Note: the PDK is modified. The flow below ran on ASAP7 with modified .lib files, in which the cells' delays, pin capacitances and power were randomly rescaled. The results are therefore not those of the original ASAP7. The other PDK files (.lef, .gds, wire RC) are unchanged.

--- src/rtl/hub75_bcm_driver_pkg.sv ---
// Shared definitions for the HUB75 BCM driver: FSM state codes, DAT_I channel slots, tick divider helper.
// Latency: n/a (constants and a pure function only).
// Backpressure: n/a.
package hub75_bcm_driver_pkg;

    // Scan FSM state encodings.
    localparam logic [1:0] ST_SHIFT   = 2'd0;
    localparam logic [1:0] ST_BLANK   = 2'd1;
    localparam logic [1:0] ST_LATCH   = 2'd2;
    localparam logic [1:0] ST_DISPLAY = 2'd3;

    // Channel slot numbers inside a DAT_I word {R1,G1,B1,R0,G0,B0}.
    // Each slot is BPC bits wide, so the slot's LSB sits at ch*BPC.
    localparam int CH_B0 = 0;
    localparam int CH_G0 = 1;
    localparam int CH_R0 = 2;
    localparam int CH_B1 = 3;
    localparam int CH_G1 = 4;
    localparam int CH_R1 = 5;

    // Number of CLK_I cycles per half period of the shift clock.
    function automatic int half_div(input int base_freq, input int target_freq);
        return base_freq / (2 * target_freq);
    endfunction

endpackage

--- src/rtl/hub75_tick_gen.sv ---
// Tick enable divider: pulses tick once every HALF clk cycles (every cycle when HALF == 1).
// Latency: first tick HALF cycles after reset release; output is a decode of the count register.
// Backpressure: none, free-running.
// Ports: clk (clock), rst (sync active-high reset), tick (one-cycle enable).
module hub75_tick_gen #(
    parameter int HALF = 1
) (
    input  logic clk,
    input  logic rst,
    output logic tick
);

    localparam int CW = (HALF > 1) ? $clog2(HALF) : 1;

    logic [CW-1:0] cnt;

    assign tick = (cnt == CW'(HALF - 1));

    always_ff @(posedge clk) begin
        if (rst || tick) begin
            cnt <= '0;
        end else begin
            cnt <= cnt + 1'b1;
        end
    end

endmodule

--- src/rtl/hub75_bcm_driver.sv ---
// HUB75 panel scanner with binary-coded modulation, fed from a synchronous frame-buffer RAM.
// Latency: pixel read issued >= 2 CLK_I cycles before it is shifted; one CLK_O edge per tick.
// Backpressure: none; a missing pixel read only stalls the first shift tick after reset.
// Ports: CLK_I/RST_I clock and sync reset; ADDR_O/DAT_I frame-buffer read port ({row,col}, 1-cycle
//        latency); R0..B1 serial colour; ROW_O row select; CLK_O shift clock; LATCH strobe;
//        OE active-low enable; FRAME_O end-of-frame pulse.
// Optional macro BRIGHTNESS_EN adds BRIGHT_I[7:0], scaling the lit part of each display window.
module hub75_bcm_driver #(
    parameter int BASE_FREQ   = 12000000,
    parameter int TARGET_FREQ = 6000000,
    parameter int COLS        = 64,
    parameter int ROW_BITS    = 4,
    parameter int BPC         = 4,
    parameter int BASE_OE     = 8
) (
    input  logic                               CLK_I,
    input  logic                               RST_I,
    output logic [ROW_BITS+$clog2(COLS)-1:0]   ADDR_O,
    input  logic [6*BPC-1:0]                   DAT_I,
`ifdef BRIGHTNESS_EN
    input  logic [7:0]                         BRIGHT_I,
`endif
    output logic                               R0,
    output logic                               G0,
    output logic                               B0,
    output logic                               R1,
    output logic                               G1,
    output logic                               B1,
    output logic [ROW_BITS-1:0]                ROW_O,
    output logic                               CLK_O,
    output logic                               LATCH,
    output logic                               OE,
    output logic                               FRAME_O
);

    import hub75_bcm_driver_pkg::*;

    localparam int HALF = half_div(BASE_FREQ, TARGET_FREQ);
    localparam int CW   = $clog2(COLS);
    localparam int PW   = (BPC > 1) ? $clog2(BPC) : 1;
    localparam int MAXN = BASE_OE << (BPC - 1);
    localparam int DW   = $clog2(MAXN + 1);

    generate
        if (HALF < 1) begin : g_bad_half
            $error("hub75_bcm_driver: BASE_FREQ/(2*TARGET_FREQ) must be >= 1");
        end
    endgenerate

    logic                tick;
    logic [1:0]          state;
    logic                phase;      // 0: next tick presents data, 1: next tick raises CLK_O
    logic [CW-1:0]       col;
    logic [CW-1:0]       col_nxt;
    logic [ROW_BITS-1:0] row;
    logic [ROW_BITS-1:0] row_nxt;    // row of the segment following the current one
    logic [PW-1:0]       plane;
    logic                last_plane;
    logic [DW-1:0]       disp_cnt;
    logic [DW-1:0]       win_len;
    logic [DW-1:0]       on_len;
    logic                rd_s1;      // read address presented this cycle
    logic                rd_s2;      // DAT_I carries that read's data this cycle
    logic [6*BPC-1:0]    pix_reg;
    logic                pix_vld;
    logic [6*BPC-1:0]    pix_use;
    logic [5:0]          plane_bits;

    hub75_tick_gen #(
        .HALF (HALF)
    ) u_tick (
        .clk  (CLK_I),
        .rst  (RST_I),
        .tick (tick)
    );

    assign col_nxt    = col + 1'b1;
    assign last_plane = (plane == PW'(BPC - 1));
    assign row_nxt    = last_plane ? row + 1'b1 : row;
    assign win_len    = DW'(BASE_OE) << plane;

    // The data for a column can land on the very edge that shifts it out
    // (HALF == 1), so bypass the capture register in that cycle.
    assign pix_use = rd_s2 ? DAT_I : pix_reg;

    generate
        for (genvar k = 0; k < 6; k++) begin : g_ch
            logic [BPC-1:0] fld;
            assign fld           = pix_use[k*BPC +: BPC];
            assign plane_bits[k] = fld[plane];
        end
    endgenerate

`ifdef BRIGHTNESS_EN
    logic [DW+7:0] bright_prod;
    assign bright_prod = {8'b0, win_len} * {{DW{1'b0}}, BRIGHT_I};
`endif

    always_ff @(posedge CLK_I) begin
        if (RST_I) begin
            state    <= ST_SHIFT;
            phase    <= 1'b0;
            col      <= '0;
            row      <= '0;
            plane    <= '0;
            disp_cnt <= '0;
            on_len   <= '0;
            // Address 0 is on the bus during reset, so its read counts as issued.
            rd_s1    <= 1'b1;
            rd_s2    <= 1'b0;
            pix_reg  <= '0;
            pix_vld  <= 1'b0;
            ADDR_O   <= '0;
            R0       <= 1'b0;
            G0       <= 1'b0;
            B0       <= 1'b0;
            R1       <= 1'b0;
            G1       <= 1'b0;
            B1       <= 1'b0;
            ROW_O    <= '0;
            CLK_O    <= 1'b0;
            LATCH    <= 1'b0;
            OE       <= 1'b1;
            FRAME_O  <= 1'b0;
        end else begin
            FRAME_O <= 1'b0;
            rd_s1   <= 1'b0;
            rd_s2   <= rd_s1;
            // DAT_I is only looked at in the cycle its read returns.
            if (rd_s2) begin
                pix_reg <= DAT_I;
                pix_vld <= 1'b1;
            end

            if (tick) begin
                case (state)
                    ST_SHIFT: begin
                        if (!phase) begin
                            if (pix_vld || rd_s2) begin
                                R0      <= plane_bits[CH_R0];
                                G0      <= plane_bits[CH_G0];
                                B0      <= plane_bits[CH_B0];
                                R1      <= plane_bits[CH_R1];
                                G1      <= plane_bits[CH_G1];
                                B1      <= plane_bits[CH_B1];
                                CLK_O   <= 1'b0;
                                OE      <= 1'b1;
                                phase   <= 1'b1;
                                pix_vld <= 1'b0;
                                // Prefetch the next column while this one is clocked in.
                                if (col != CW'(COLS - 1)) begin
                                    ADDR_O <= {row, col_nxt};
                                    rd_s1  <= 1'b1;
                                end
                            end
                        end else begin
                            CLK_O <= 1'b1;
                            phase <= 1'b0;
                            if (col == CW'(COLS - 1)) begin
                                col   <= '0;
                                state <= ST_BLANK;
                            end else begin
                                col <= col_nxt;
                            end
                        end
                    end
                    ST_BLANK: begin
                        CLK_O  <= 1'b0;
                        OE     <= 1'b1;
                        // Column 0 of the next segment, well ahead of its first shift tick.
                        ADDR_O <= {row_nxt, {CW{1'b0}}};
                        rd_s1  <= 1'b1;
                        state  <= ST_LATCH;
                    end
                    ST_LATCH: begin
                        LATCH    <= 1'b1;
                        ROW_O    <= row;
                        disp_cnt <= '0;
`ifdef BRIGHTNESS_EN
                        on_len   <= bright_prod[DW+7:8];
`else
                        on_len   <= win_len;
`endif
                        state    <= ST_DISPLAY;
                    end
                    default: begin // ST_DISPLAY
                        LATCH <= 1'b0;
                        if (disp_cnt == win_len) begin
                            OE    <= 1'b1;
                            state <= ST_SHIFT;
                            if (last_plane) begin
                                plane <= '0;
                                row   <= row + 1'b1;
                                if (row == {ROW_BITS{1'b1}}) begin
                                    FRAME_O <= 1'b1;
                                end
                            end else begin
                                plane <= plane + 1'b1;
                            end
                        end else begin
                            OE       <= !(disp_cnt < on_len);
                            disp_cnt <= disp_cnt + 1'b1;
                        end
                    end
                endcase
            end
        end
    end

endmodule
--- config.mk ---
export PLATFORM = asap7
export DESIGN_NAME = hub75_bcm_driver
export DESIGN_NICKNAME = d
export VERILOG_FILES = /design/src/rtl/hub75_bcm_driver_pkg.sv /design/src/rtl/hub75_tick_gen.sv /design/src/rtl/hub75_bcm_driver.sv
export SDC_FILE = /design/constraint.sdc
export NUM_CORES = 1
export LEC_CHECK = 0
export ABC_AREA = 1
export BC_NLDM_LIB_FILES = /design/modified/asap7sc7p5t_AO_RVT_FF_nldm_211120.lib /design/modified/asap7sc7p5t_INVBUF_RVT_FF_nldm_220122.lib /design/modified/asap7sc7p5t_OA_RVT_FF_nldm_211120.lib /design/modified/asap7sc7p5t_SIMPLE_RVT_FF_nldm_211120.lib /design/modified/asap7sc7p5t_SEQ_RVT_FF_nldm_220123.lib
export BUFFER_PORTS_ARGS = -buffer_cell BUFx3_ASAP7_75t_R
export CAP_MARGIN = 20
export CORE_UTILIZATION = 55
export CORNER = BC
export CTS_BUF_LIST = BUFx8_ASAP7_75t_R
export DETAILED_ROUTE_END_ITERATION = 6
export GPL_TIMING_DRIVEN = 0
export PLACE_DENSITY = 0.77
export SLEW_MARGIN = 20
export SYNTH_ARGS = -nofsm -noshare
export SYNTH_HDL_FRONTEND = slang
export SYNTH_SLANG_ARGS = --single-unit
export TNS_END_PERCENT = 5
--- constraint.sdc ---
# times in ps, capacitances in fF
create_clock -name CLK_I -period 990 [get_ports CLK_I]
set_clock_uncertainty 10 [all_clocks]
set_input_delay 198 -clock CLK_I [delete_from_list [all_inputs] [get_ports CLK_I]]
set_output_delay 198 -clock CLK_I [all_outputs]
set_load 3 [all_outputs]
--- asap7_excerpts/config.mk ---
# Excerpt of asap7/config.mk
# The design's config.mk overrides what is set with ?=.
export DONT_USE_CELLS          = *x1p*_ASAP7* *xp*_ASAP7*
export DONT_USE_CELLS          += SDF* ICG*
export IO_PLACER_H             ?= M4
export IO_PLACER_V             ?= M5
export MIN_ROUTING_LAYER       ?= M2
export MIN_CLK_ROUTING_LAYER   ?= M4
export MAX_ROUTING_LAYER       ?= M7
--- asap7_excerpts/tech.lef ---
# Excerpt of asap7/lef/asap7_tech_1x_201209.lef
LAYER M2
  TYPE ROUTING ;
  DIRECTION HORIZONTAL ;
  WIDTH 0.018 ;
  PITCH 0.045 0.036 ;
END M2
LAYER M3
  TYPE ROUTING ;
  DIRECTION VERTICAL ;
  PITCH 0.036 ;
  WIDTH 0.018 ;
END M3
LAYER M4
  TYPE ROUTING ;
  DIRECTION HORIZONTAL ;
  PITCH 0.048 ;
  WIDTH 0.024 ;
END M4
LAYER M5
  TYPE ROUTING ;
  DIRECTION VERTICAL ;
  PITCH 0.048 ;
  WIDTH 0.024 ;
END M5
LAYER M6
  TYPE ROUTING ;
  DIRECTION HORIZONTAL ;
  PITCH 0.064 ;
  WIDTH 0.032 ;
END M6
LAYER M7
  TYPE ROUTING ;
  DIRECTION VERTICAL ;
  PITCH 0.064 ;
  WIDTH 0.032 ;
  TYPE ROUTING ;
  DIRECTION VERTICAL ;
END M7
# Excerpt of asap7/lef/asap7sc7p5t_28_R_1x_220121a.lef
SITE asap7sc7p5t
  CLASS CORE ;
  SIZE 0.054 BY 0.270 ;
END asap7sc7p5t
--- asap7_excerpts/setRC.tcl ---
# Excerpt of asap7/setRC.tcl
# Resistance in kohm and capacitance in fF, per um of wire. Final timing uses extracted values instead.
set_layer_rc -layer M2 -resistance 4.62311E-02 -capacitance 1.84542E-01
set_layer_rc -layer M3 -resistance 3.63251E-02 -capacitance 1.53955E-01
set_layer_rc -layer M4 -resistance 2.03083E-02 -capacitance 1.89434E-01
set_layer_rc -layer M5 -resistance 1.93005E-02 -capacitance 1.71593E-01
set_layer_rc -layer M6 -resistance 1.18619E-02 -capacitance 1.76146E-01
set_layer_rc -layer M7 -resistance 1.25311E-02 -capacitance 1.47030E-01
set_wire_rc -signal -resistance 3.23151E-02 -capacitance 1.73323E-01
set_wire_rc -clock -resistance 5.13971E-02 -capacitance 1.44549E-01
--- asap7_excerpts/modified/cells.lib ---
/* modified .lib (not the original values) */
/* Excerpt of the modified library that the flow read. Cells: for some kinds of gate, the type with
   the most total area after synthesis of the first run. Some cells of the worst setup path after
   synthesis of the first run are included. Delay tables are given for some arcs of that path, cut
   to the rows and columns near its slews and loads. The other tables are samples, cut to their
   first index points. Units and nominal conditions, the same in each file, are given once. Other
   cells, attributes and tables are omitted. */
/* /design/modified/asap7sc7p5t_AO_RVT_FF_nldm_211120.lib (modified) */
library (asap7sc7p5t_AO_RVT_FF_nldm_211120) {
  delay_model : table_lookup;
  capacitive_load_unit (1,ff);
  leakage_power_unit : "1pW";
  time_unit : "1ps";
  voltage_unit : "1V";
  nom_voltage : 0.77;
  lu_table_template (delay_template_7x7_x1) {
    variable_1 : input_net_transition;
    variable_2 : total_output_net_capacitance;
  }
  cell (AO21x1_ASAP7_75t_R) {
    area : 0.08748;
    leakage_power () {
      value : 99.2383;
    }
    pin (Y) {
      direction : output;
      function : "(A1 * A2) + (B)";
      max_capacitance : 46.08;
      timing () {
        related_pin : "A1";
        timing_sense : positive_unate;
        timing_type : combinational;
        cell_rise (delay_template_7x7_x1) {
          index_1 ("5, 10, 20");
          index_2 ("0.72, 1.44, 2.88");
          values ( \
            "16.9816, 20.1143, 25.7255", \
            "18.1907, 21.3286, 26.9324", \
            "20.1927, 23.388, 29.0513" \
          );
        }
      }
    }
    pin (A1) {
      direction : input;
      capacitance : 0.719209;
    }
    pin (A2) {
      direction : input;
      capacitance : 0.735641;
    }
    pin (B) {
      direction : input;
      capacitance : 0.735977;
    }
  }
}
/* /design/modified/asap7sc7p5t_INVBUF_RVT_FF_nldm_220122.lib (modified) */
library (asap7sc7p5t_INVBUF_RVT_FF_nldm_211120) {
  lu_table_template (delay_template_7x7_x1) {
    variable_1 : input_net_transition;
    variable_2 : total_output_net_capacitance;
  }
  cell (BUFx2_ASAP7_75t_R) {
    area : 0.0729;
    leakage_power () {
      value : 128.728;
    }
    pin (Y) {
      direction : output;
      function : "A";
      max_capacitance : 92.16;
      timing () {
        related_pin : "A";
        timing_sense : positive_unate;
        timing_type : combinational;
        cell_rise (delay_template_7x7_x1) {
          index_1 ("20, 40, 80");
          index_2 ("5.76, 11.52, 23.04");
          values ( \
            "37.8244, 50.3139, 74.885", \
            "43.938, 56.5467, 81.1285", \
            "52.0098, 64.5251, 89.2565" \
          );
        }
      }
    }
    pin (A) {
      direction : input;
      capacitance : 0.628976;
    }
  }
  cell (INVx1_ASAP7_75t_R) {
    area : 0.04374;
    leakage_power () {
      value : 40.1179;
    }
    pin (Y) {
      direction : output;
      function : "!A";
      max_capacitance : 46.08;
      timing () {
        related_pin : "A";
        timing_sense : negative_unate;
        timing_type : combinational;
        cell_rise (delay_template_7x7_x1) {
          index_1 ("5, 10");
          index_2 ("1.44, 2.88, 5.76");
          values ( \
            "12.3636, 19.0332, 32.1879", \
            "15.264, 21.9035, 35.1268" \
          );
        }
      }
    }
    pin (A) {
      direction : input;
      capacitance : 0.670042;
    }
  }
}
/* /design/modified/asap7sc7p5t_OA_RVT_FF_nldm_211120.lib (modified) */
library (asap7sc7p5t_OA_RVT_FF_nldm_211120) {
  lu_table_template (delay_template_7x7_x1) {
    variable_1 : input_net_transition;
    variable_2 : total_output_net_capacitance;
  }
  cell (OA21x2_ASAP7_75t_R) {
    area : 0.10206;
    leakage_power () {
      value : 210.74;
    }
    pin (Y) {
      direction : output;
      function : "(A1 * B) + (A2 * B)";
      max_capacitance : 92.16;
      timing () {
        related_pin : "A1";
        timing_sense : positive_unate;
        timing_type : combinational;
        cell_rise (delay_template_7x7_x1) {
          index_1 ("5, 10, 20");
          index_2 ("1.44, 2.88");
          values ( \
            "18.9361, 22", \
            "20.7055, 23.7701", \
            "24.0979, 27.1309" \
          );
        }
      }
    }
    pin (A1) {
      direction : input;
      capacitance : 0.754396;
    }
    pin (A2) {
      direction : input;
      capacitance : 0.791158;
    }
    pin (B) {
      direction : input;
      capacitance : 0.776312;
    }
  }
}
/* /design/modified/asap7sc7p5t_SIMPLE_RVT_FF_nldm_211120.lib (modified) */
library (asap7sc7p5t_SIMPLE_RVT_FF_nldm_250407) {
  lu_table_template (delay_template_7x7) {
    variable_1 : input_net_transition;
    variable_2 : total_output_net_capacitance;
  }
  power_lut_template (power_template_7x7) {
    variable_1 : input_transition_time;
    variable_2 : total_output_net_capacitance;
  }
  cell (AND2x2_ASAP7_75t_R) {
    area : 0.08748;
    cell_leakage_power : 102.356;
    leakage_power () {
      value : 102.356;
    }
    pin (Y) {
      direction : output;
      function : "(A * B)";
      max_capacitance : 92.16;
      timing () {
        related_pin : "B";
        timing_sense : positive_unate;
        timing_type : combinational;
        cell_rise (delay_template_7x7) {
          index_1 ("20, 40, 80");
          index_2 ("1.44, 2.88, 5.76");
          values ( \
            "31.1856, 35.3592, 42.6271", \
            "37.074, 41.332, 48.6843", \
            "44.7343, 49.0703, 56.4779" \
          );
        }
      }
    }
    pin (A) {
      direction : input;
      capacitance : 0.644701;
    }
    pin (B) {
      direction : input;
      capacitance : 0.657793;
    }
  }
  cell (MAJx2_ASAP7_75t_R) {
    area : 0.13122;
    cell_leakage_power : 161.507;
    leakage_power () {
      value : 161.507;
    }
    pin (Y) {
      direction : output;
      function : "(A * B) + (A * C) + (B * C)";
      max_capacitance : 92.16;
      timing () {
        related_pin : "A";
        timing_sense : positive_unate;
        timing_type : combinational;
        cell_rise (delay_template_7x7) {
          index_1 ("5, 10, 20");
          index_2 ("1.44, 2.88");
          values ( \
            "25.6211, 29.585", \
            "27.8478, 31.8056", \
            "32.2527, 36.1987" \
          );
        }
      }
    }
    pin (A) {
      direction : input;
      capacitance : 0.686493;
    }
    pin (B) {
      direction : input;
      capacitance : 1.30073;
    }
    pin (C) {
      direction : input;
      capacitance : 1.12014;
    }
  }
  cell (NAND2x1_ASAP7_75t_R) {
    area : 0.08748;
    cell_leakage_power : 97.8506;
    leakage_power () {
      value : 97.8506;
    }
    pin (Y) {
      direction : output;
      function : "(!A) + (!B)";
      max_capacitance : 46.08;
      timing () {
        related_pin : "A";
        timing_sense : negative_unate;
        timing_type : combinational;
        cell_rise (delay_template_7x7) {
          index_1 ("5, 10");
          index_2 ("0.72, 1.44, 2.88");
          values ( \
            "9.84877, 12.3916, 17.3346", \
            "11.9304, 14.4884, 19.465" \
          );
        }
      }
      internal_power () {
        related_pin : "B";
        rise_power (power_template_7x7) {
          index_1 ("5, 10, 20");
          index_2 ("0.72, 1.44");
          values ( \
            "0.3082, 0.336963", \
            "0.281097, 0.306051", \
            "0.271515, 0.286444" \
          );
        }
      }
    }
    pin (A) {
      direction : input;
      capacitance : 1.30557;
    }
    pin (B) {
      direction : input;
      capacitance : 1.30747;
    }
  }
  cell (NOR2x1_ASAP7_75t_R) {
    area : 0.08748;
    cell_leakage_power : 79.3601;
    leakage_power () {
      value : 79.3601;
    }
    pin (Y) {
      direction : output;
      function : "(!A * !B)";
      max_capacitance : 46.08;
      timing () {
        related_pin : "A";
        timing_sense : negative_unate;
        timing_type : combinational;
        cell_rise (delay_template_7x7) {
          index_1 ("5, 10, 20");
          index_2 ("0.72, 1.44, 2.88");
          values ( \
            "9.40427, 12.0226, 17.1436", \
            "11.0935, 13.7954, 18.942", \
            "13.2697, 16.4911, 22.2099" \
          );
        }
      }
      internal_power () {
        related_pin : "B";
        rise_power (power_template_7x7) {
          index_1 ("5, 10");
          index_2 ("0.72, 1.44");
          values ( \
            "0.611916, 0.626057", \
            "0.596193, 0.607921" \
          );
        }
      }
    }
    pin (A) {
      direction : input;
      capacitance : 1.61237;
    }
    pin (B) {
      direction : input;
      capacitance : 1.6342;
    }
  }
  cell (TIELOx1_ASAP7_75t_R) {
    area : 0.04374;
    cell_leakage_power : 1.8313;
    leakage_power () {
      value : 1.8313;
    }
    pin (L) {
      direction : output;
      function : "0";
    }
  }
  cell (XOR2x2_ASAP7_75t_R) {
    area : 0.16038;
    cell_leakage_power : 220.808;
    leakage_power () {
      value : 220.808;
    }
    pin (Y) {
      direction : output;
      function : "(A * !B) + (!A * B)";
      max_capacitance : 92.16;
      timing () {
        related_pin : "A";
        timing_sense : non_unate;
        timing_type : combinational;
        cell_rise (delay_template_7x7) {
          index_1 ("5, 10");
          index_2 ("1.44, 2.88");
          values ( \
            "34.2675, 38.1026", \
            "36.4442, 40.2855" \
          );
        }
      }
    }
    pin (A) {
      direction : input;
      capacitance : 1.3842;
    }
    pin (B) {
      direction : input;
      capacitance : 1.50362;
    }
  }
}
/* /design/modified/asap7sc7p5t_SEQ_RVT_FF_nldm_220123.lib (modified) */
library (asap7sc7p5t_SEQ_RVT_FF_nldm_220123) {
  lu_table_template (delay_template_7x7) {
    variable_1 : input_net_transition;
    variable_2 : total_output_net_capacitance;
  }
  power_lut_template (passive_power_template_7x1) {
    variable_1 : input_transition_time;
  }
  cell (DFFHQNx1_ASAP7_75t_R) {
    area : 0.2916;
    leakage_power () {
      value : 179.331;
    }
    pin (QN) {
      direction : output;
      function : "IQN";
      max_capacitance : 46.08;
      timing () {
        related_pin : "CLK";
        timing_sense : non_unate;
        timing_type : rising_edge;
        cell_rise (delay_template_7x7) {
          index_1 ("5, 10, 20");
          index_2 ("0.72, 1.44");
          values ( \
            "67.8473, 74.5433", \
            "71.0089, 77.6248", \
            "76.1623, 82.8622" \
          );
        }
      }
    }
    pin (CLK) {
      direction : input;
      capacitance : 0.689053;
      internal_power () {
        when : "(!D * !QN)";
        fall_power (passive_power_template_7x1) {
          index_1 ("5, 10, 20");
          values ( \
            "0.781034, 0.774729, 0.769118" \
          );
        }
      }
    }
    pin (D) {
      direction : input;
      capacitance : 0.820182;
    }
    ff (IQN,IQNN) {
      clocked_on : "CLK";
      next_state : "!D";
    }
  }
}
Results with the modified .lib:
* Use of the excerpt's cells after synthesis of the first run
** Cells by type
- DFFHQNx1 :: number 78, area 22.745 sq um
- NAND2x1 :: number 65, area 5.686 sq um
- NOR2x1 :: number 54, area 4.724 sq um
- OA21x2 :: number 43, area 4.389 sq um
- AO21x1 :: number 44, area 3.849 sq um
- AND2x2 :: number 29, area 2.537 sq um
- INVx1 :: number 55, area 2.406 sq um
- XOR2x2 :: number 10, area 1.604 sq um
- BUFx2 :: number 18, area 1.312 sq um
- MAJx2 :: number 1, area 0.131 sq um
- TIELOx1 :: number 1, area 0.044 sq um
- other types (17) :: number 91, area 10.585 sq um
- all cells :: number 489, area 60.011 sq um

* Slew, load and delay along the worst setup path after synthesis of the first run
No wires, ideal clock.
** Start of the path
- Path kind :: in2reg
- Arrival at the input port :: 198.0 ps
** Arc by arc
- INVx1 :: timing arc A -> Y, transitions fall -> rise, input slew 0.0 ps, load capacitance 2.58 fF, arc delay 14.8 ps
- BUFx2 :: timing arc A -> Y, transitions rise -> rise, input slew 28.4 ps, load capacitance 7.32 fF, arc delay 43.8 ps
- BUFx2 :: timing arc A -> Y, transitions rise -> rise, input slew 40.1 ps, load capacitance 12.46 fF, arc delay 58.6 ps
- AND2x2 :: timing arc B -> Y, transitions rise -> rise, input slew 64.5 ps, load capacitance 0.82 fF, arc delay 39.9 ps
** At the end point
- Arrival :: 355.0 ps
- Required time :: 951.2 ps
- Path slack :: 596.2 ps

Results with the modified .lib:
==> results of run 1 <==
layout make-up:
class,instances,area (sq um),share of cell area
clock inverter,7,0.467,0.00681
multi-input combinational,321,32.1,0.469
clock buffer,9,1.57,0.0230
tie,1,0.0437,0.000638
tap,76,2.22,0.0323
timing repair buffer,49,4.29,0.0625
buffer,24,2.07,0.0302
inverter,65,3.03,0.0442
sequential,78,22.7,0.332
power by group:
part	internal, mW	leakage, nW	switching, mW
clock network	0.0438	2.39	0.0528
registers	0.134	15.1	0.00328
logic	0.0150	46.1	0.0214
total	0.193	63.6	0.0774
cell usage in the layout, fill, tap and decap left out, types with 26 or more instances in the layout:
master | Yosys | final
DFFHQNx1 | 78 | 78
NAND2x1 | 65 | 65
INVx1 | 55 | 57
NOR2x1 | 54 | 54
BUFx3 | 1 | 50
AO21x1 | 44 | 44
OA21x2 | 43 | 43
AND2x2 | 29 | 29
AOI21x1 | 26 | 26
metal layers:
layer  up-vias  wire (um)  track usage
M7           -          0            0
M6           0          0            0
M5           0         41       0.0327
M4          45         77       0.0168
M3         164        496        0.174
M2        2147        450        0.212
M1        1660          -            -
worst max-delay path: stages (launching register included):
cell	delay, ps
DFFHQNx1	91
INVx1	25
BUFx3	32
path summary, 6_finish.rpt:
| path | start | endpoint | slack (ps) |
|---|---|---|---|
| setup / recovery | LATCH | LATCH | 565 |
| hold / removal | rd_s1 | rd_s2 | 62 |
| setup reg to reg | disp_cnt[4] | disp_cnt[1] | 579 |
| hold reg to reg | rd_s1 | rd_s2 | 62 |
cell families (layout without fill, tap and decap cells):
group                    after synthesis  after routing  share of synthesized area
AND/OR/NAND/NOR                      174            174                      0.272
AO/OA/AOI/OAI                        133            133                      0.227
buffers and inverters                 89            154                     0.0850
flip-flops                            78             78                      0.379
XOR/XNOR                              13             13                     0.0347
adder cells (fa/ha/maj)                1              1                    0.00219
other                                  1              1                   0.000729
stage by stage:
stage	cells	total power, mW	hold WS [ps]
after floorplan	489	0.169	60.9
after global placement	614	0.179	62.3
after detailed placement	614	0.179	63.1
after CTS	630	0.271	62.6
after global routing	630	0.276	65.6
final	630	0.270	61.9
==> summary.md, run 1 <==
| Metric | Value |
|---|---|
| Status | completed |
| Final setup violating endpoints | 0 |
| Die X | 12.4 um |
| Worst Hold Class | reg -> reg |
| Max Freq | 2.35 GHz |
| Root Driver | BUFx8 |
| FP Rows | 38 |
| Placed inst area | 66.5 sq um |
| # DRC | 0 |
| CORE AREA | 106 sq um |
| CTS buffer count | 9 |
| Synthesis-to-layout area growth | 14.2% |
| Final Slew Violations | 0 |
| # diodes | 0 |
| Die Ht | 12.4 um |
| I/O Pins | 50 |
| Crit Path Category | reg -> out |
| Post-Synthesis Cells | 489 |
| Nets | 575 |
| Synthesized Nets | 515 |
| Finished Core Util | 0.644 |
| Clock tree sinks | 78 |
| Hold violation total from the final report | 0 |
| Worst-Margin Slew | 116 ps |
| CP required | 782 ps |
| Routed Antenna Nets | 0 |
| Top cell types by occurrence after synthesis | DFFHQNx1, NAND2x1, INVx1 |
| Clock Pin Slew Worst Setup and Hold Paths | 22 ps |
| DP Wirelength | 820 um |
| Place WS | 552 ps |
| DR pass1 iterations | 2 |
| 1st-iter DRT viols | 82 |
| Total negative slack | 0 ps |
| Worst ir drop on vdd | 1.68 mV |
| Ys async rst share | 0 |
| Die footprint | 155 sq um |
| Port bufs | 49 |
| Layout Cell Area excl Fill | 68.6 sq um |
| Share of the synthesized area in the top cell type | 0.379 |
| Hold Path Depth | 1 |
| CTS tree | done |
| First-pass GRT wire length | 1760 um |
| Startpoint Class | register |
| Routability cong. | 0.537 |
| Yosys warns | 1 |
| CTS resizes | 0 |
| Seq/Total Area, Yosys | 0.379 |
| Drt via density | 6.37 |
| Max Cap Viol | 0 |
| Flops & latches, synth | 78 |
| Count leader, synth | DFFHQNx1 |
| All-Layer GR Usage | 0.0890 |
| Fraction of layout cells with a size suffix above 1 | 0.348 |
| Mean Syn Cell Area | 0.123 sq um |
| Max FFs per register | 24 |
| Rel. slew slack | 0.637 |
| Min Tclk post-route | 425 ps |
| RSZ-0062 raised after global routing | false |
| P per Cell Area | 3940 nW/um^2 |
| Starting density of the core | 0.564 |
| Period utilization | 0.429 |
| Worst skew pair latency | 72 ps |
| Final worst slack | 565 ps |
| Area leader, netlist | DFFHQNx1 |
| Crit path DAT | 217 ps |
| CTS max path bufs | 2 |
| Number of global-route vias before repair | 3871 |
| Pleak | 63.6 nW |
| Distinct cells, synth | 28 |
| Grt ovf | 0 |
| Post-CTS setup buffer count | 0 |
| CTS Hold Bufs | 0 |
| R2r worst-path depth | 8 |
| Synthesized area | 60.0 sq um |
| CP Capture Type | primary output |
| Top_reg_cell synth | DFFHQNx1 |
| Via count | 4016 |
| Total wire length | 1070 um |
| Wire per inst | 1.69 um |
| Ranking of synthesized cells by area | DFFHQNx1, NAND2x1, NOR2x1, OA21x2, AO21x1 |
| H-tree lvl count | 3 |
| Filler cell count in the final layout | 600 |
| Crit-path max FO | 2 |
| Largest net degree at the start of global routing | 13 |
Note: power is estimated with default switching activity, not from simulation.
==> run 2, diff against run 1 <==
--- a/config.mk
+++ b/config.mk
@@ -5,7 +5,7 @@
 export SDC_FILE = /design/constraint.sdc
 export NUM_CORES = 1
 export LEC_CHECK = 0
-export ABC_AREA = 1
+export ABC_AREA = 0
 export BC_NLDM_LIB_FILES = /design/modified/asap7sc7p5t_AO_RVT_FF_nldm_211120.lib /design/modified/asap7sc7p5t_INVBUF_RVT_FF_nldm_220122.lib /design/modified/asap7sc7p5t_OA_RVT_FF_nldm_211120.lib /design/modified/asap7sc7p5t_SIMPLE_RVT_FF_nldm_211120.lib /design/modified/asap7sc7p5t_SEQ_RVT_FF_nldm_220123.lib
 export BUFFER_PORTS_ARGS = -buffer_cell BUFx3_ASAP7_75t_R
 export CAP_MARGIN = 20
@@ -14,7 +14,7 @@
 export CTS_BUF_LIST = BUFx8_ASAP7_75t_R
 export DETAILED_ROUTE_END_ITERATION = 6
 export GPL_TIMING_DRIVEN = 0
-export PLACE_DENSITY = 0.77
+export PLACE_DENSITY = 0.8
 export SLEW_MARGIN = 20
 export SYNTH_ARGS = -nofsm -noshare
 export SYNTH_HDL_FRONTEND = slang
==> constraint.sdc (replaced) <==
# times in ps, capacitances in fF
create_clock -name CLK_I -period 360 [get_ports CLK_I]
set_clock_uncertainty 10 [all_clocks]
set_input_delay 72 -clock CLK_I [delete_from_list [all_inputs] [get_ports CLK_I]]
set_output_delay 72 -clock CLK_I [all_outputs]
set_load 3 [all_outputs]
Results with the modified .lib:
==> run 2 against run 1 <==
The flow now finishes with violations (negative setup slack). Synthesized cell count is 2.0% lower. First-iteration DRC count up 27%. Worst hold slack worse by 43 ps. Die area down 0.48%. Flip-flop and latch count unchanged. Critical path depth rose by 6. Sequential power grew to 2.7 times the previous value. Worst setup slack got worse by 590 ps. Combinational power grew to 3.1 times the previous value. Core utilization increased by 2.4 points. Routed wire length increased by 6.4%. Critical path type is now reg -> reg. Critical endpoint is now ADDR_O[9]. Largest cell class unchanged. Largest power group unchanged.
==> summary.md, run 2 <==
| Metric | Value |
|---|---|
| CP required | 406 ps (-376 ps) |
| Filler cell count in the final layout | 578 (-3.7%) |
| CP cell instances | BUFx3 -> OR4x2 -> OR3x1 -> AO21x1 -> AND3x2 -> BUFx6f -> NOR2x1 -> OA21x2 |
| Flops & latches, synth | 78 (unchanged) |
| I/O Pins | 50 (unchanged) |
| Worst ir drop on vdd | 3.86 mV (+130%) |
| Hold slack | 18.5 ps (-43.4 ps) |
| Nets | 582 (+1.2%) |
| CTS tree | done |
| Compound-gate portion of the synthesized area | 0.268 (+0.0412) |
| Largest net degree at the start of global routing | 12 (-1) |
| Share of the synthesized area in the top cell type | 0.381 (+0.00222) |
| Status | complete, but fails checks |
| Mean Syn Cell Area | 0.125 sq um (+1.5%) |
| CTS max path bufs | 2 (unchanged) |
| Net Sw Frac | 0.281 (-0.00604) |
| Grt ovf | 0 (unchanged) |
| Finished Core Util | 0.668 (+0.0237) |
| Starting density of the core | 0.561 (-0.00329) |
| CORE AREA | 106 sq um (unchanged) |
| # diodes | 0 (unchanged) |
| Failing checks | negative setup slack |
| First-pass GRT wire length | 1890 um (+7.7%) |
| Placed inst area | 66.2 sq um (-0.48%) |
| Largest stage delay, worst path | 74 ps (-16 ps) |
| Worst skew pair latency | 70 ps (-2 ps) |
| CP Capture Type | register |
| Total wire length | 1130 um (+6.4%) |
| Ranking of synthesized cells by area | DFFHQNx1, OA211x2, OA21x2, NOR2x1, NAND2x1 |
| Crit-path slowest cell | DFFHQNx1 |
| All-Layer GR Usage | 0.0947 (+0.00575) |
| Root Driver | BUFx8 |
| Global Route M2 Usage | 0.212 (+0.000497) |
| Top cell types by occurrence after synthesis | DFFHQNx1, INVx1, NOR2x1 |
| Worst Hold Class | in -> reg |
| Die Ht | 12.4 um (-0.24%) |
| Pleak | 71.5 nW (+12%) |
| Yosys warns | 1 (unchanged) |
| DP Wirelength | 832 um (+1.5%) |
| Fraction of layout cells with a size suffix above 1 | 0.444 (+0.0955) |
| CTS buffer count | 9 (unchanged) |
| Rel. slew slack | 0.684 (+0.0466) |
| Top_reg_cell synth | DFFHQNx1 |
| Max FFs per register | 24 (unchanged) |
| P_int | 532 uW (+180%) |
| Crit Path Category | reg -> reg |
| Ys async rst share | 0 (unchanged) |
| Total negative slack | -384 ps (-384 ps) |
| Clock Pin Slew Worst Setup and Hold Paths | 21 ps (about the same) |
| Synthesized Nets | 505 (-1.9%) |
| Crit path DAT | 430 ps (+213 ps) |
| Most frequent cells in the layout | BUFx3, DFFHQNx1, INVx1, NOR2x1, OA21x2 |
| # DRC | 0 (unchanged) |
| Final setup violating endpoints | 27 (+27) |
| Comb pwr share | 0.153 (+0.018) |
| H-tree lvl count | 3 (unchanged) |
| Area share of fa/ha/maj cells after synthesis | 0.00440 (+0.00221) |
| Port bufs | 48 (-2.0%) |
| Reg power frac | 0.502 (-0.006) |
| Multi-input logic area | 31.5 sq um (-2.0%) |
| Max Cap Viol | 0 (unchanged) |
| Number of global-route vias before repair | 4212 (+8.8%) |
| Die X | 12.4 um (-0.24%) |
| Layout Cell Area excl Fill | 71.1 sq um (+3.7%) |
| Min Tclk post-route | 384 ps |
| Most common cell after layout, fill and taps aside | BUFx3 |
| DR pass1 iterations | 4 (+2) |
| Die footprint | 154 sq um (-0.48%) |
| M3 wire length | 556 um (+12%) |
| Main combinational cell family by area after synthesis | compound AO/OA/AOI/OAI gates |
| Wire per inst | 1.78 um (+5.2%) |
| M2 Wirelength | 426 um (-5.3%) |
| Worst-Margin Slew | 101 ps (-14.9 ps) |
| FP Rows | 38 (unchanged) |
| Routability cong. | 0.529 (-1.5%) |
| Count leader, synth | DFFHQNx1 |
| 1st-iter DRT viols | 104 (+27%) |
| P per Cell Area | 10400 nW/um^2 (+160%) |
| Synthesized area | 59.7 sq um (-0.58%) |
| RSZ-0062 raised after global routing | true |
| Hold violation total from the final report | 0 (unchanged) |
| Drt via density | 6.87 (+7.7%) |
| Power share of the clock group | 0.345 (-0.013) |
| Period utilization | 1.07 |
| Grt M4 use | 0.0237 (+0.00684) |
| Synthesized-area fraction occupied by and/or/nand/nor cells | 0.234 (-0.0373) |
| Area leader, netlist | DFFHQNx1 |
| Startpoint Class | register |
| Final Slew Violations | 0 (unchanged) |
| Max Freq | 2.61 GHz |
| Psw | 208 uW (+170%) |
| Routed Antenna Nets | 0 (unchanged) |
| Seq/Total Area, Yosys | 0.381 (+0.00222) |
| Xor/xnor share of the synthesized area | 0.0161 (-0.0186) |
| Via count | 4375 (+8.9%) |
| Final worst slack | -23.5 ps (-588 ps) |
| Distinct cells, synth | 32 (+14%) |
| M3 global-route usage | 0.191 (+0.0171) |
| Post-Synthesis Cells | 479 (-2.0%) |
| Clock tree sinks | 78 (unchanged) |
| Crit-path max FO | 10 (+8) |
| Synthesis-to-layout area growth | 19.1% |
| FF/Latch Area | 22.8 sq um (+0.26%) |
| M4 wire len | 109 um (+42%) |
| Top Usage Layer GRT | M2 |
run 2: changes by cell type after synthesis, moves of 8 or more:
cell	delta
OA211x2	+32
NAND2x1	-29
AND2x2	-24
AOI21x1	-19
OR2x2	+18
BUFx2	+16
NOR2x1	-13
AND3x1	+11
AO21x1	-10
OR3x1	+10
OR4x1	+10
INVx2	-8
XOR2x2	-8
run 2: what timing repair did:
action | CTS | global route
pin swaps | 8 | 4
setup buffers | 17 | 1
hold buffers | 0 | 0
endpoints found under the setup margin | 56 | 45
resized for setup | 35 | 17
run 2: cell families after synthesis:
logic type,count (synthesis)
other,1
adder cells (fa/ha/maj),2
AND/OR/NAND/NOR,153
buffers and inverters,101
AO/OA/AOI/OAI,138
flip-flops,78
XOR/XNOR,6
run 2: final timing paths:
kind	start	endpoint	slack, ps	cells after the start
worst max-delay path	col[1]	ADDR_O[9]	-24	8
worst max register to register	col[1]	ADDR_O[9]	-24	8
worst min register to register	rd_s1	rd_s2	62	1
worst min-delay path	DAT_I[6]	pix_reg[6]	19	4
run 2: per-stage QoR:
| step | cells | setup slack (ps) | power, mW |
|---|---|---|---|
| final | 637 | -23.5 | 0.740 |
| after global routing | 637 | -30.7 | 0.759 |
| after CTS | 636 | -21.8 | 0.741 |
| after detailed placement | 603 | -98.6 | 0.494 |
| after global placement | 603 | -94.2 | 0.493 |
| after floorplan | 479 | -73.6 | 0.470 |
run 2: cell type report:
type                       count  area share
tap                           76      0.0312
inverter                      62      0.0408
sequential                    78       0.321
multi-input combinational    299       0.443
timing repair buffer          66      0.0829
clock inverter                 7     0.00492
clock buffer                   9      0.0222
tie                            1    0.000615
buffer                        39      0.0539
run 2: power by group through the flow:
stage | sequential, mW | combinational [mW] | clock [mW]
after floorplan | 0.385 | 0.0846 | 0
after global placement | 0.386 | 0.108 | 0
after detailed placement | 0.386 | 0.108 | 0
after CTS | 0.372 | 0.112 | 0.257
after global routing | 0.372 | 0.119 | 0.268
final | 0.372 | 0.114 | 0.255
run 2: critical path: cells and delay by family, from the launching register on:
kind                   cells  cell delay (ps)
AO/OA/AOI/OAI              2               49
buffers and inverters      2               66
flip-flops                 1               74
AND/OR/NAND/NOR            4              169
run 2: metal layers:
| metal | vias to the layer above | share of wire |
|---|---|---|
| M2 | 2314 | 0.38 |
| M7 | - | 0 |
| M5 | 0 | 0.036 |
| M1 | 1763 | - |
| M3 | 258 | 0.49 |
| M6 | 0 | 0 |
| M4 | 40 | 0.096 |
==> run 3, diff against run 2 <==
--- a/config.mk
+++ b/config.mk
@@ -5,10 +5,11 @@
 export SDC_FILE = /design/constraint.sdc
 export NUM_CORES = 1
 export LEC_CHECK = 0
-export ABC_AREA = 0
+export ABC_AREA = 1
 export BC_NLDM_LIB_FILES = /design/modified/asap7sc7p5t_AO_RVT_FF_nldm_211120.lib /design/modified/asap7sc7p5t_INVBUF_RVT_FF_nldm_220122.lib /design/modified/asap7sc7p5t_OA_RVT_FF_nldm_211120.lib /design/modified/asap7sc7p5t_SIMPLE_RVT_FF_nldm_211120.lib /design/modified/asap7sc7p5t_SEQ_RVT_FF_nldm_220123.lib
 export BUFFER_PORTS_ARGS = -buffer_cell BUFx3_ASAP7_75t_R
 export CAP_MARGIN = 20
+export CORE_ASPECT_RATIO = 1.5
 export CORE_UTILIZATION = 55
 export CORNER = BC
 export CTS_BUF_LIST = BUFx8_ASAP7_75t_R
Results with the modified .lib:
==> run 3 against run 2 <==
The run still ends with negative setup slack unresolved. Total power up 2.6%. Maximum frequency increased by 5.8%. Non-clock buffer count is 17 lower. Critical path type unchanged.
==> summary.md, run 3 (same netlist as run 1, synthesis figures left out) <==
| Metric | Value |
|---|---|
| Psw | 225 uW (+8.2%) |
| Worst Hold Class | in -> reg |
| Status | complete, but fails checks |
| Power share of the clock group | 0.367 (+0.022) |
| Root Driver | BUFx8 |
| R2r worst-path depth | 10 (+2) |
| DR pass1 iterations | 2 (-2) |
| CTS max path bufs | 2 (unchanged) |
| Fraction of layout cells with a size suffix above 1 | 0.393 (-0.0512) |
| Failing checks | negative setup slack |
| Reg power frac | 0.497 (-0.005) |
| Routed Antenna Nets | 0 (unchanged) |
| Final setup violating endpoints | 4 (-85%) |
| Net Sw Frac | 0.296 (+0.0152) |
| Final Slew Violations | 0 (unchanged) |
| Drt via density | 6.22 (-9.4%) |
| FP Rows | 47 (+24%) |
| 1st-iter DRT viols | 43 (-59%) |
| Period utilization | 1.01 (-0.0580) |
| M2 Wirelength | 401 um (-5.9%) |
| CP cell instances | BUFx6f -> BUFx4f -> OAI21x1 -> NAND2x1 -> NOR2x1 -> NAND3x2 -> OAI21x1 -> BUFx6f -> NAND2x1 -> AOI21x1 |
| Place WS | -39.0 ps (+59.7 ps) |
| Final worst slack | -2.61 ps (+20.9 ps) |
| CP Depth | 10 (+2) |
| Max Freq | 2.76 GHz (+5.8%) |
| M4 wire len | 64 um (-41%) |
| Min Tclk post-route | 363 ps (-20.9 ps) |
| Top Layer Used | M5 |
| I/O Pins | 50 (unchanged) |
| CTS Hold Bufs | 0 (unchanged) |
| Port bufs | 49 (+2.1%) |
| Crit path buf inv count | 3 (+1) |
| # DRC | 0 (unchanged) |
| Tot Pwr | 760 uW (+2.6%) |
| Comb pwr share | 0.136 (-0.017) |
| Worst-Margin Slew | 116 ps (+15.2 ps) |
| Crit path DAT | 417 ps (-13 ps) |
| Kind of cell adding the most delay to the critical path | buffers and inverters |
| CP Capture Type | register |
| Routability cong. | 0.546 (+3.2%) |
| H-tree lvl count | 3 (unchanged) |
| Total wire length | 1130 um (-0.53%) |
| P_int | 535 uW (+0.46%) |
| Hold violation total from the final report | 0 (unchanged) |
| Clock Pin Slew Worst Setup and Hold Paths | 24 ps (+3 ps) |
| Startpoint Class | register |
| Filler cell count in the final layout | 557 (-3.6%) |
| Largest stage delay, worst path | 84 ps (+10 ps) |
| Nets | 590 (+1.4%) |
| CTS buffer count | 9 (unchanged) |
| Crit Path Category | reg -> reg |
| RSZ-0062 raised after global routing | true |
| CP required | 414 ps (+8 ps) |
| CTS tree | done |
| Worst skew pair latency | 70 ps (about the same) |
| Finished Core Util | 0.667 (-0.000739) |
| Starting density of the core | 0.558 (-0.00305) |
| Worst ir drop on vdd | 3.47 mV (-10%) |
| Die Ht | 14.8 um (+19%) |
| Die footprint | 156 sq um (+1.0%) |
| Max Cap Viol | 0 (unchanged) |
| Wire per inst | 1.70 um (-4.3%) |
| Rel. slew slack | 0.636 (-0.0474) |
| Clock tree sinks | 78 (unchanged) |
| Die X | 10.5 um (-15%) |
| Max FFs per register | 24 (unchanged) |
| # diodes | 0 (unchanged) |
| P per Cell Area | 10600 nW/um^2 (+1.6%) |
| Crit-path slowest cell | DFFHQNx1 |
| Via count | 4119 (-5.9%) |
| All-Layer GR Usage | 0.0920 (-0.00269) |
| Most common cell after layout, fill and taps aside | DFFHQNx1 |
| M3 wire length | 634 um (+14%) |
| Synthesis-to-layout area growth | 19.7% |
| Grt ovf | 0 (unchanged) |
| DP Wirelength | 872 um (+4.8%) |
| Crit-path max FO | 7 (-3) |
| Largest net degree at the start of global routing | 14 (+2) |
| Pleak | 69.3 nW (-3.1%) |
| First-pass GRT wire length | 1830 um (-3.3%) |
| Most frequent cells in the layout | DFFHQNx1, BUFx3, NAND2x1, NOR2x1, INVx1 |
| CORE AREA | 108 sq um (+1.1%) |
| Hold Path Depth | 3 (-1) |
| Number of global-route vias before repair | 4042 (-4.0%) |
| Hold slack | 30.4 ps (+11.9 ps) |
## run 3: changes by cell type in the layout (fill, tap and decap cells not counted), sizes merged, moves of 8 or more
cell | before | now
BUF | 114 | 97
XOR2 | 2 | 10
AND3 | 18 | 6
OA211 | 34 | 2
AND2 | 5 | 32
NAND2 | 36 | 67
NOR2 | 41 | 56
AO21 | 34 | 44
OR3 | 10 | 0
OR4 | 11 | 0
OR2 | 18 | 0
AOI21 | 7 | 26
## run 3: worst min-delay path, cell delays in order
cell    delay (ps)
BUFx3           15
AO21x1          22
AND2x2          28
## run 3: cell type report
cell class                 count  area, sq um  area share
buffer                        24         2.30      0.0321
clock buffer                   9         1.57      0.0219
clock inverter                 6        0.977      0.0136
inverter                      65         3.27      0.0455
multi-input combinational    321         32.4       0.451
sequential                    78         22.8       0.317
tap                           94         2.74      0.0382
tie                            1       0.0437    0.000609
timing repair buffer          64         5.74      0.0800
## run 3: repair_timing
| action | CTS | global route |
|---|---|---|
| setup endpoints to repair | 46 | 33 |
| gates resized for setup | 21 | 11 |
| pin swaps | 3 | 5 |
| setup buffers | 6 | 9 |
## run 3: stage by stage
step                std cells  TNS [ps]  cell area [sq um]
floorplan                 489      -148               60.1
global placement          632      -838               67.1
detailed placement        632      -962               67.1
CTS                       653     -3.69               70.7
global route              662      -107               71.8
finish                    662     -5.46               71.8
## run 3: power groups by stage
| stage | Sequential [mW] | Combinational, mW | Clock (mW) |
|---|---|---|---|
| floorplan | 0.391 | 0.0748 | 0 |
| global placement | 0.391 | 0.0994 | 0 |
| detailed placement | 0.392 | 0.100 | 0 |
| CTS | 0.377 | 0.103 | 0.279 |
| global route | 0.378 | 0.108 | 0.288 |
| finish | 0.377 | 0.103 | 0.279 |
## run 3: worst paths after layout
kind | startpoint | end | slack (ps)
hold / removal | DAT_I[19] | pix_reg[19] | 30
setup / recovery | plane[1] | disp_cnt[6] | -3
hold reg to reg | rd_s1 | rd_s2 | 60
setup reg to reg | plane[1] | disp_cnt[6] | -3
## run 3: metal layers
metal  GRT usage  vias to the layer above
M1             -                     1689
M2         0.176                     2262
M3         0.218                      137
M4        0.0227                       31
M5        0.0231                        0
M6             0                        0
M7             0                        -
